<file path="src/rtl/alu_share_arbiter.sv">
// Shares one external ALU between NUM_REQ requesters: arbitrate, execute one op, return the registered result.
// Define ALU_ARB_FIXED_PRIO_EN for fixed lowest-index-wins priority; default build is round-robin.
module alu_share_arbiter #(
  parameter int         NUM_REQ = 2,
  parameter logic [5:0] IDLE_OP = 6'b100001
) (
  input  logic                     clk,
  input  logic                     rst_n,
  input  logic [NUM_REQ-1:0]       reqValid,
  output logic [NUM_REQ-1:0]       reqReady,
  input  logic [NUM_REQ-1:0][5:0]  reqOp,
  input  logic [NUM_REQ-1:0][31:0] reqA,
  input  logic [NUM_REQ-1:0][31:0] reqB,
  output logic [NUM_REQ-1:0]       rspValid,
  input  logic [NUM_REQ-1:0]       rspReady,
  output logic [31:0]              rspResult,
  output logic                     rspOver,
  output logic                     rspZero,
  output logic [31:0]              aluInput1,
  output logic [31:0]              aluInput2,
  output logic [5:0]               aluOp,
  input  logic [31:0]              aluResult,
  input  logic                     aluOver,
  input  logic                     aluZero,
  output logic                     busy
);

  localparam int                  IDXW      = $clog2(NUM_REQ);
  localparam logic [IDXW:0]       NUM_REQ_W = (IDXW+1)'(NUM_REQ);
  localparam logic [IDXW-1:0]     LAST_RST  = IDXW'(NUM_REQ-1);
  localparam logic [NUM_REQ-1:0]  ONE_HOT0  = NUM_REQ'(1);

  typedef enum logic [1:0] {IDLE = 2'd0, EXEC = 2'd1, RESP = 2'd2} state_e;

  state_e            state_q, state_d;
  logic [IDXW-1:0]   last_grant_q, last_grant_d;
  logic [IDXW-1:0]   owner_q, owner_d;
  logic [5:0]        op_q, op_d;
  logic [31:0]       a_q, a_d;
  logic [31:0]       b_q, b_d;
  logic [31:0]       result_q, result_d;
  logic              over_q, over_d;
  logic              zero_q, zero_d;

  logic [IDXW-1:0]   grant_s;
  logic              grant_vld_s;
  logic [IDXW:0]     base_s;
  logic [IDXW:0]     sum_s;
  logic [2*NUM_REQ-1:0] dbl_s;

  // Grant selection; the loop runs high-to-low so the first eligible candidate is assigned last and wins.
  always_comb begin
    grant_vld_s = |reqValid;
    grant_s     = '0;
    base_s      = '0;
    sum_s       = '0;
    dbl_s       = '0;
`ifdef ALU_ARB_FIXED_PRIO_EN
    for (int k = NUM_REQ-1; k >= 0; k--) begin
      grant_s = reqValid[k] ? IDXW'(k) : grant_s;
    end
`else
    base_s = {1'b0, last_grant_q} + (IDXW+1)'(1);
    base_s = (base_s >= NUM_REQ_W) ? (IDXW+1)'(0) : base_s;
    dbl_s  = {reqValid, reqValid} >> base_s;
    for (int k = NUM_REQ-1; k >= 0; k--) begin
      sum_s   = base_s + (IDXW+1)'(k);
      sum_s   = (sum_s >= NUM_REQ_W) ? (sum_s - NUM_REQ_W) : sum_s;
      grant_s = dbl_s[k] ? sum_s[IDXW-1:0] : grant_s;
    end
`endif
  end

  // Next-state and datapath capture for the IDLE -> EXEC -> RESP sequence.
  always_comb begin
    state_d      = state_q;
    last_grant_d = last_grant_q;
    owner_d      = owner_q;
    op_d         = op_q;
    a_d          = a_q;
    b_d          = b_q;
    result_d     = result_q;
    over_d       = over_q;
    zero_d       = zero_q;
    case (state_q)
      IDLE: begin
        if (grant_vld_s) begin
          state_d = EXEC;
          owner_d = grant_s;
          op_d    = reqOp[grant_s];
          a_d     = reqA[grant_s];
          b_d     = reqB[grant_s];
`ifndef ALU_ARB_FIXED_PRIO_EN
          last_grant_d = grant_s;
`endif
        end else begin
          state_d = IDLE;
        end
      end
      EXEC: begin
        state_d  = RESP;
        result_d = aluResult;
        over_d   = aluOver;
        zero_d   = aluZero;
      end
      RESP: begin
        if (rspReady[owner_q]) begin
          state_d = IDLE;
        end else begin
          state_d = RESP;
        end
      end
      default: state_d = IDLE;
    endcase
  end

  // State and datapath registers; reset drops any op in flight.
  always_ff @(posedge clk or negedge rst_n) begin
    if (!rst_n) begin
      state_q      <= IDLE;
      last_grant_q <= LAST_RST;
      owner_q      <= '0;
      op_q         <= 6'd0;
      a_q          <= 32'd0;
      b_q          <= 32'd0;
      result_q     <= 32'd0;
      over_q       <= 1'b0;
      zero_q       <= 1'b0;
    end else begin
      state_q      <= state_d;
      last_grant_q <= last_grant_d;
      owner_q      <= owner_d;
      op_q         <= op_d;
      a_q          <= a_d;
      b_q          <= b_d;
      result_q     <= result_d;
      over_q       <= over_d;
      zero_q       <= zero_d;
    end
  end

  // reqReady is gated by rst_n so it reads zero while reset is held, even with requests pending.
  assign reqReady  = (rst_n && (state_q == IDLE) && grant_vld_s) ? (ONE_HOT0 << grant_s) : '0;
  assign rspValid  = (state_q == RESP) ? (ONE_HOT0 << owner_q) : '0;
  assign rspResult = result_q;
  assign rspOver   = over_q;
  assign rspZero   = zero_q;
  assign aluInput1 = (state_q == EXEC) ? a_q : 32'd0;
  assign aluInput2 = (state_q == EXEC) ? b_q : 32'd0;
  assign aluOp     = (state_q == EXEC) ? op_q : IDLE_OP;
  assign busy      = (state_q != IDLE);

endmodule

</file>
<file path="config.mk">
export PLATFORM = ihp-sg13g2
export DESIGN_NAME = alu_share_arbiter
export DESIGN_NICKNAME = d
export VERILOG_FILES = /design/src/rtl/alu_share_arbiter.sv
export SDC_FILE = /design/constraint.sdc
export NUM_CORES = 1
export LEC_CHECK = 0
export BUFFER_PORTS_ARGS = -buffer_cell sg13g2_buf_4
export CAP_MARGIN = 30
export CORE_MARGIN = 30
export CORE_UTILIZATION = 30
export DETAILED_ROUTE_END_ITERATION = 16
export SYNTH_ARGS = -nofsm -noshare
export SYNTH_HDL_FRONTEND = slang
export SYNTH_SLANG_ARGS = --single-unit
</file>
<file path="constraint.sdc">
create_clock -name clk -period 2.2 [get_ports clk]
set_clock_uncertainty 0.05 [all_clocks]
set_input_delay 0.11 -clock clk [delete_from_list [all_inputs] [get_ports clk]]
set_output_delay 0.11 -clock clk [all_outputs]
set_load 0.01 [all_outputs]
</file>
# After elaboration in Yosys (flattened, before gate mapping)
# Cells that the tools add are included.
# totals
output_inout_bits	109
elab_cells	50
ff_bits	108
# op_classes
n_addsub	4
mux	21
shift	3
n_lt_le_gt_ge	5
n_eq_ne	2
reduce_logical	6
# op_table
op	n
2-to-1 mux 32 bit	6
2-to-1 mux 6 bit	3
2-to-1 mux 2 bit	4
2-to-1 mux 1 bit	7
greater-or-equal comparator 2 bit, second input constant	3
case mux 2 bit (3 select lines)	1
< comparator 1 x 2 -> 1 bit, second input constant	2
<< shifter 1 x 1 -> 2 bit, first input constant	2
right shift 4 x 2 -> 2 bit	1
adder 1 x 1 -> 2 bit, second input constant	1
adder 2 x 1 -> 2 bit, second input constant	1
== test 2 x 1 -> 1 bit, second input constant	1
== test 2 bit, second input constant	1
logical AND 1 bit	2
zero test 2 bit	1
AND reduction 2 bit	1
nonzero test 2 bit	1
OR reduction 2 bit	1
subtractor 1 bit, second input constant	2

# Longest topological paths before layout
# Gate-level depths: netlist of the first run.
# logic_depth
ltp_word	10
mapped_depth	6

# Worst setup path after synthesis of the first run
# No wires, ideal clock.
# synth_timing
path_kind	register -> output
start	register state_q[1]
end	output reqReady[0]
setup_slack_ns	1.348
stages_incl_launch_ff	7
required_time_ns	2.040
n_path_buf	3
t_arrival_ns	0.692
path_cell_list	dfrbpq_1 -> nor2_2 -> buf_8 -> buf_16 -> buf_8 -> nand3_1 -> nor2_1
# synth_between
elab_chain_cells	4
# synth_rtl
item	line_no	text
start, declared	35	state_e state_q, state_d;
start signal, assigned	130	state_q <= state_d;
zero test 2 bit	143	assign reqReady = (rst_n && (state_q == IDLE) && grant_vld_s) ? (ONE_HOT0 << grant_s) : '0;
logical AND 1 bit (2 in a row)	143	
2-to-1 mux 2 bit	143	
end, declared	10	output logic [NUM_REQ-1:0] reqReady,
# No other way between the ends.

# Worst setup path after layout of the first run
# layout_timing
start	input reqValid[0]
end	register a_q[2]
# layout_between
elab_chain_cells	5
word_cells_on_any_way	7
cone_classes	1 x shift; 4 x mux; 2 x reduce/logical
# layout_rtl
item	line_no	text
start, declared	9	input logic [NUM_REQ-1:0] reqValid,
right shift 4 x 2 -> 2 bit	65	dbl_s = {reqValid, reqValid} >> base_s;
2-to-1 mux 1 bit (2 in a row)	69	grant_s = dbl_s[k] ? sum_s[IDXW-1:0] : grant_s;
2-to-1 mux 32 bit (not written as such) (2 in a row)	91	a_d = reqA[grant_s];
end signal, assigned	124	a_q <= 32'd0;
end signal, assigned	134	a_q <= a_d;
end, declared	39	logic [31:0] a_q, a_d;
# Parallel ways exist; a longest one is shown, timed or not. The select of a mux whose other input is x is not followed.
# A chain may end at the register's enable or synchronous reset.

==> impl_metrics.tcl, run 1 <==
set metrics [dict create \
    hold_class "in -> reg" \
    area_growth_pct 71.23 \
    via_per_inst 5.959 \
    drtIter0Drc 373 \
    internal-power_uw 7791 \
    netlist_instances 590 \
    path_cells "dlygate4sd3_1 -> buf_4 -> nand2b_1 -> buf_1 -> nand4_1 -> dlygate4sd3_1 -> nand3_1 -> dlygate4sd3_1" \
    p_leak_uw 1.283 \
    synth.cell_area_um2 10750 \
    final_cell_mix "buf_4 (288), dlygate4sd3_1 (177), nand4_1 (140)" \
    seqPwrFrac 0.408 \
    synth_fp_nets 770 \
    die_w_um 249.3 \
    grt_pass1_wl_mm 57.62 \
    period_share 0.8110 \
    period_minus_slack_ns 1.784 \
    io_buffers 288 \
    power.share.clock 0.157 \
    wl_per_cell_um 35.49 \
    synthFlopType "dfrbpq_1" \
    p_per_area_nw_per_um2 577.5 \
    layout-drive-gt1-share 0.2787 \
    via_count 6758 \
    switchingPower_uw 2842 \
    synth_top_area_share 0.4920 \
    dieArea_um2 62170 \
    cts_tree "built" \
    post_cts_resized 0 \
    cts_max_path_buffers 2 \
    tns_ns 0 \
    drc_errors 0 \
    violations "max-fanout violations" \
    startpoint_type "primary input" \
    dieHeight_um 249.3 \
    grt_pass1_vias 7122 \
    fmax_ghz 0.5605 \
    fillers 1927 \
    dp_hpwl_mm 31.25 \
    grt_max_degree 17 \
    antenna_found_initial 0 \
    drv_cap 0 \
    dr.pass1.iters 4 \
    slew_headroom 0.8274 \
    ys.warnings.count 1 \
    gr-total-overflow 0 \
    setup_viol 0 \
    antenna_left 0 \
    htreeDepth 4 \
    cp_top_family "buffers and inverters" \
    clk_pin_slew_ns 0.03 \
    rsz0062_at_grt "false" \
    fin_ws_ns 0.4159 \
    ys_types 20 \
    cp_common_cell "dlygate4sd3_1" \
    diodes 0 \
    cp.required_ns 2.33 \
    switching_share 0.2672 \
    finalHoldViolCount 0 \
    initial_core_util 0.3016 \
    numClockSinks 108 \
    yosysSeqAreaShare 0.4920 \
    cp-end-kind "flip-flop" \
    synth-seq-cells 108 \
    cts_buffers 17 \
    fanout_violations 1 \
    wirelength_mm 40.25 \
    slew_violations 0 \
    worstMarginPinSlew_ns 0.4328 \
    num_rows 50 \
    ir_worst_vdd_uv 9156 \
    timing.hold.ws_ns 0.06178 \
    crit_slowest_cell "dlygate4sd3_1" \
    synth_top_area_cell "dfrbpq_1" \
    hold_buffers 177 \
    status "complete, but fails checks" \
    worst_ep_arrival_time_ns 1.91 \
    cp_max_fo 8 \
    pin_count 289 \
    tap_cells 0 \
    max_stage_delay_ns 0.38 \
    grt_usage 0.08476 \
    final_common_cell "buf_4" \
    postCtsSetupBuffers 0 \
    path_class "in -> reg" \
    clock_latency_ns 0.30 \
    post-place-ws_ns 0.7527 \
    place_congestion 0.5989 \
    cts_root_buffer "buf_8" \
    synthTopCellsByArea "dfrbpq_1 (49%), nand4_1 (14%), buf_8 (6.4%), o21ai_1 (6.1%), nand3_1 (6.0%)" \
    core_um2 35650 \
    p_comb_frac 0.435 \
    fin_nets 1312 \
    avgSynthCellArea_um2 18.23 \
    path_buf_inv 5 \
]
## metal layers
layer,wire (um),vias to the layer above,global-route usage
Metal5,84,-,0
Metal4,1431,6,0.006835
Metal3,18130,211,0.1367
Metal2,20600,3172,0.2030
Metal1,-,3369,-
## layout make-up
cell class,instances,area [um^2],area share
timing repair buffer,598,8094,0.4396
sequential,108,5291,0.2873
multi-input combinational,403,4224,0.2294
clock buffer,17,749.3,0.04069
inverter,4,34.47,0.001872
clock inverter,4,21.77,0.001182
## cells in the mapped netlist (3+ instances only)
master      n
dfrbpq_1  108
buf_2      14
buf_1      14
nand2b_1    5
o21ai_1    72
nand3_1    71
and2_1     69
buf_4      17
inv_1       3
nand4_1   140
nor2_1      6
buf_8      29
mux2_1     35
## sequential cells by signal, indices dropped and copies added (netlist names)
name          count
op_q              6
state_q           2
rspResult        32
rspZero           1
last_grant_q      1
rspOver           1
owner_q           1
b_q              32
a_q              32
## worst register-to-register path: stages (launching register included)
cell and delay, ns:
dfrbpq_1 0.19, nor2_2 0.23, buf_1 0.23, buf_1 0.16
buf_1 0.17, nand4_1 0.16, nand3_1 0.08, dlygate4sd3_1 0.37
## kinds of logic after synthesis
logic type             Yosys count  share of synthesized area
AO/OA/AOI/OAI                   72                    0.06074
AND/OR/NAND/NOR                296                     0.2730
flip-flops                     108                     0.4920
multiplexers                    35                    0.05905
buffers and inverters           79                     0.1152
## power by group through the flow
stage | Sequential, uW | Combinational [uW] | Clock [uW]
2_1_floorplan | 4300 | 2250 | 0
3_3_place_gp | 4340 | 3540 | 0
3_5_place_dp | 4350 | 3560 | 0
4_1_cts | 4330 | 4580 | 1700
5_1_grt | 4410 | 5020 | 1770
6_report | 4340 | 4630 | 1670
## per-stage QoR
| stage | instances | power, uW | utilization | instance area [um^2] |
|---|---|---|---|---|
| final | 1134 | 10630 | 0.5165 | 18410 |
| after global routing | 1134 | 11190 | 0.5165 | 18410 |
| after CTS | 1134 | 10610 | 0.5165 | 18410 |
| after detailed placement | 936 | 7910 | 0.4138 | 14750 |
| after global placement | 935 | 7881 | 0.4136 | 14750 |
| after floorplan | 590 | 6559 | - | 10750 |
## worst paths after layout
path	cells after the start	start	endpoint	slack (ns)
worst min register to register	1	rspResult[31]	rspResult[31]	0.27
worst min-delay path	3	reqValid[1]	owner_q	0.06
min in group asynchronous	2	rst_n	rspResult[26]	0.35
worst max register to register	7	state_q[1]	b_q[26]	0.44
worst max-delay path	8	reqValid[0]	a_q[2]	0.42
max in group asynchronous	4	rst_n	a_q[0]	1.20
Power figures use the tool's default switching activity.
==> run 2, diff against run 1 <==
==> constraint.sdc (replaced) <==
create_clock -name clk -period 1.5 [get_ports clk]
set_clock_uncertainty 0.05 [all_clocks]
set_input_delay 0.075 -clock clk [delete_from_list [all_inputs] [get_ports clk]]
set_output_delay 0.075 -clock clk [all_outputs]
set_load 0.01 [all_outputs]
==> run 2 against run 1 <==
Net effect:
- the flow still finishes with violations (max-fanout violations)
- power increased by 39%
- clock power up 49%
- via count up 3.5%
- first-iteration DRC count is 24% higher
- cell area rose by 0.88%
- clock-buffer cell count did not move
- non-clock buffer count up 8
- critical endpoint is now b_q[14]
- largest cell class unchanged
==> impl_metrics.tcl, run 2 (synthesized netlist as in run 1, its figures left out) <==
set metrics [dict create \
    gr-total-overflow 0 \
    rsz0062_at_grt "false" \
    initial_core_util 0.3016 \
    wl_metal2_mm 21.23 \
    tns_ns 0 \
    numClockSinks 108 \
    cp-end-kind "flip-flop" \
    p_leak_uw 1.284 \
    tap_cells 0 \
    cts_max_path_buffers 2 \
    drc_errors 0 \
    slew_headroom 0.9066 \
    antenna_left 0 \
    startpoint_type "flip-flop" \
    clock_latency_ns 0.30 \
    dp_cells 944 \
    grt_pass1_vias 7353 \
    area_growth_pct 72.73 \
    die_w_um 249.3 \
    fillers 1866 \
    metal4WireLength_mm 1.870 \
    dieHeight_um 249.3 \
    drtIter0Drc 461 \
    dr.pass1.iters 5 \
    fmax_ghz 0.7056 \
    place_congestion 0.5962 \
    period_minus_slack_ns 1.417 \
    clk_pin_slew_ns 0.03 \
    dp_hpwl_mm 30.70 \
    dieArea_um2 62170 \
    cts_tree "built" \
    fin_util 0.5210 \
    ir_worst_vdd_uv 15130 \
    r2r_end "b_q[14]" \
    worst_ep_arrival_time_ns 1.55 \
    cts_root_buffer "buf_8" \
    diodes 0 \
    worstMarginPinSlew_ns 0.2343 \
    cp.required_ns 1.63 \
    drv_cap 0 \
    via_per_inst 6.123 \
    crit_end "b_q[14]" \
    grt_usage 0.08791 \
    cp_max_fo 8 \
    slew_violations 0 \
    hold_class "in -> reg" \
    fanout_violations 1 \
    final_cell_mix "buf_4 (291), dlygate4sd3_1 (177), nand4_1 (140)" \
    metal3_length_mm 18.63 \
    htreeDepth 4 \
    num_rows 50 \
    wl_per_cell_um 36.58 \
    core_um2 35650 \
    finalHoldViolCount 0 \
    setup_viol 0 \
    rr_worst_depth 7 \
    final_common_cell "buf_4" \
    worstSetupStartpoint "state_q[0]" \
    p_per_area_nw_per_um2 798.2 \
    path_class "reg -> reg" \
    cts_buffers 17 \
    grt_max_degree 17 \
    period_share 0.9448 \
    r2r_setup_slack_ns 0.08 \
    timing.rr.start "state_q[0]" \
    status "complete, but fails checks" \
    antenna_found_initial 0 \
    via_count 6992 \
    layout-drive-gt1-share 0.2960 \
    wirelength_mm 41.77 \
    violations "max-fanout violations" \
    layout.cells.non_filler 1142 \
    io_buffers 288 \
    fin_nets 1320 \
    grt_pass1_wl_mm 60.55 \
    pin_count 289 \
]
## run 2: power breakdown
part	internal [uW]	switching, uW
Combinational	3200	2770
Clock	1610	876
Sequential	5860	511
Total	10700	4160
## run 2: repair_timing
item                                   in CTS  in global routing
resized for setup                           0                 11
endpoints found under the hold margin     106                  0
hold buffers                              177                  0
setup buffers                               0                  0
setup endpoints to repair                   0                 23
## run 2: routing by layer
metal | GRT usage | vias up | share of wire
Metal5 | 0 | - | 0.00089
Metal4 | 0.005929 | 4 | 0.045
Metal3 | 0.1390 | 260 | 0.45
Metal2 | 0.2152 | 3341 | 0.51
Metal1 | - | 3387 | -
## run 2: how the worst min path moves through the flow
stage / startpoint / cells past startpoint / end
finish: rspReady[1] / 4 / state_q[1]
global route: rspReady[1] / 4 / state_q[1]
CTS: reqValid[1] / 4 / a_q[13]
detailed placement: reqA[42] / 3 / a_q[10]
global placement: reqA[54] / 3 / a_q[22]
floorplan: rst_n / 0 / a_q[0]
## run 2: final cells by class
cell class / count / area, um^2 / share of cell area
Timing Repair Buffer: 606 / 8250 / 0.4441
Sequential cell: 108 / 5291 / 0.2848
Multi-Input combinational cell: 403 / 4229 / 0.2277
Clock buffer: 17 / 749.3 / 0.04034
Inverter: 4 / 34.47 / 0.001856
Clock inverter: 4 / 21.77 / 0.001172
## run 2: stage by stage
step	setup WS [ns]	hold WS (ns)	cell area (um^2)	total power, uW
global route	0.003882	0.07376	18580	15600
global placement	0.2902	0.2180	14880	11640
floorplan	0.6733	0.1220	10750	9620
CTS	0.01795	0.07111	18540	14730
detailed placement	0.2428	0.2200	14880	11700
finish	0.08273	0.07665	18580	14830
## run 2: critical path, cell delays in order (launching register included)
cell and delay (ns):
dfrbpq_1 0.19, nor2_2 0.15, buf_8 0.12, buf_8 0.08, buf_1 0.13, nand4_1 0.16, nand3_1 0.06, dlygate4sd3_1 0.36
==> run 3, diff against run 2 <==
--- a/config.mk
+++ b/config.mk
@@ -10,6 +10,7 @@
 export CORE_MARGIN = 30
 export CORE_UTILIZATION = 30
 export DETAILED_ROUTE_END_ITERATION = 16
+export PLACE_DENSITY = 0.68
 export SYNTH_ARGS = -nofsm -noshare
 export SYNTH_HDL_FRONTEND = slang
 export SYNTH_SLANG_ARGS = --single-unit
==> run 3 against run 2 <==
Net effect:
- the flow finishes with violations (negative hold slack, max-fanout violations)
- hold slack got worse by 0.098 ns
- clock-buffer cell count stayed put
- sequential share of layout area fell by 0.21 points
- via count about the same
- die area did not move
- non-clock buffer count is 4 higher
- power increased by 5.6%
- first-iteration DRC count is 2.2% higher
- clock power hardly changed
- final cell count up 0.35%
- critical path type unchanged
==> impl_metrics.tcl, run 3 (synthesized netlist as in run 1, its figures left out) <==
set metrics [dict create \
    status "complete, but fails checks" \
    violations "negative hold slack, max-fanout violations" \
    layout-drive-gt1-share 0.3159 \
    dp_cells 949 \
    p_per_area_nw_per_um2 836.6 \
    grt_pass1_wl_mm 59.54 \
    cts_max_path_buffers 2 \
    layout.cells.non_filler 1146 \
    p_total_uw 15650 \
    worstMarginPinSlew_ns 0.2477 \
    grt_max_degree 17 \
    grt_pass1_vias 7220 \
    hold_class "in -> reg" \
    slew_headroom 0.9012 \
    clock_latency_ns 0.30 \
    fin_util 0.5248 \
    cp_max_fo 8 \
    cts_buffers 17 \
    cp.required_ns 1.63 \
    die_w_um 249.3 \
    final_common_cell "buf_4" \
    setup_viol 0 \
    drv_cap 0 \
    wirelength_mm 41.73 \
    numClockSinks 108 \
    io_buffers 288 \
    cts_root_buffer "buf_8" \
    clk_pin_slew_ns 0.03 \
    via_per_inst 6.097 \
    tap_cells 0 \
    slew_violations 0 \
    fanout_violations 1 \
    antenna_left 0 \
    drtIter0Drc 471 \
    antenna_found_initial 0 \
    path_buf_inv 5 \
    dieArea_um2 62170 \
    period_minus_slack_ns 1.440 \
    post-place-ws_ns 0.2329 \
    ir_worst_vdd_uv 18090 \
    dp_hpwl_mm 31.33 \
    area_growth_pct 74.00 \
    timing.hold.ws_ns -0.02116 \
    dr.pass1.iters 4 \
    drc_errors 0 \
    cts_tree "built" \
    diodes 0 \
    gr-total-overflow 0 \
    grt_usage 0.08722 \
    htreeDepth 4 \
    fin_ws_ns 0.05985 \
    fin_area_um2 18710 \
    finalHoldViolCount 1 \
    dieHeight_um 249.3 \
    crit_slowest_cell "dlygate4sd3_1" \
    wl_per_cell_um 36.41 \
    p_leak_uw 1.278 \
    path_class "reg -> reg" \
    initial_core_util 0.3016 \
    path_cells "nor2_2 -> buf_8 -> inv_8 -> buf_2 -> buf_4 -> o21ai_1 -> nand3_1 -> dlygate4sd3_1" \
    period_share 0.9601 \
    fmax_ghz 0.6944 \
    fin_nets 1324 \
    core_um2 35650 \
    max_stage_delay_ns 0.40 \
    worst_ep_arrival_time_ns 1.57 \
    pin_count 289 \
    place_congestion 0.5977 \
    via_count 6987 \
    num_rows 50 \
    cp-end-kind "flip-flop" \
    final_cell_mix "buf_4 (304), dlygate4sd3_1 (172), nand4_1 (140)" \
    placedInstanceArea_um2 14890 \
    startpoint_type "flip-flop" \
    cp_top_family "buffers and inverters" \
]
## run 3: cell count changes in the layout (fill, tap and decap cells not counted)
cell	before	now
buf_1	112	97
buf_4	291	304
buf_2	20	28
dlygate4sd3_1	177	172
buf_8	7	9
dlygate4sd2_1	0	1
nor2b_1	1	0
nor2b_2	0	1
## run 3: where the power goes
| part | total (uW) | internal (uW) | switching, uW |
|---|---|---|---|
| Sequential | 6390 | 5860 | 524 |
| Clock | 2480 | 1610 | 871 |
| Combinational | 6790 | 3900 | 2890 |
## run 3: metrics by stage
| stage | hold WS (ns) | TNS, ns |
|---|---|---|
| 3_5_place_dp | 0.2203 | 0 |
| 4_1_cts | 0.04678 | 0 |
| 3_3_place_gp | 0.2177 | 0 |
| 2_1_floorplan | 0.1220 | 0 |
| 6_report | -0.02116 | 0 |
| 5_1_grt | 0.02071 | -0.006639 |
## run 3: worst reg2reg max path: stages, from the launching register on
cell and delay (ns):
dfrbpq_1 0.20, nor2_2 0.11, buf_8 0.11, inv_8 0.03, buf_2 0.10, buf_4 0.11
o21ai_1 0.12, nand3_1 0.12, dlygate4sd3_1 0.40
## run 3: final timing paths
path	start	end	slack, ns	cells past startpoint
worst min-delay path	reqA[14]	a_q[14]	-0.02	3
worst max-delay path	state_q[1]	b_q[17]	0.06	8
worst min register to register	rspResult[6]	rspResult[6]	0.27	1
max in group asynchronous	rst_n	rspResult[31]	0.99	3
worst max register to register	state_q[1]	b_q[17]	0.06	8
min in group asynchronous	rst_n	b_q[7]	0.07	2
## run 3: layout make-up
cell class	count	area (um^2)
fillers	1860	16940
repair buffers	610	8383
flip-flops and latches	108	5291
multi-input cells	403	4233
clock buffers	17	749.3
inverters	4	34.47
clock inverters	4	21.77
## run 3: timing repair
action,4_1_cts,5_1_grt
hold buffers,174,0
pin swaps,0,15
setup buffers,0,3
endpoints found under the hold margin,104,0
gates resized for setup,3,48
cloned,0,0
setup endpoints to repair,10,64
## run 3: layer usage
metal / vias to the layer above / wire length (um) / track usage / part of all wire
Metal1: 3393 / - / - / -
Metal2: 3332 / 22240 / 0.2240 / 0.53
Metal3: 258 / 17950 / 0.1325 / 0.43
Metal4: 4 / 1517 / 0.002302 / 0.036
Metal5: - / 23 / 0 / 0.00055
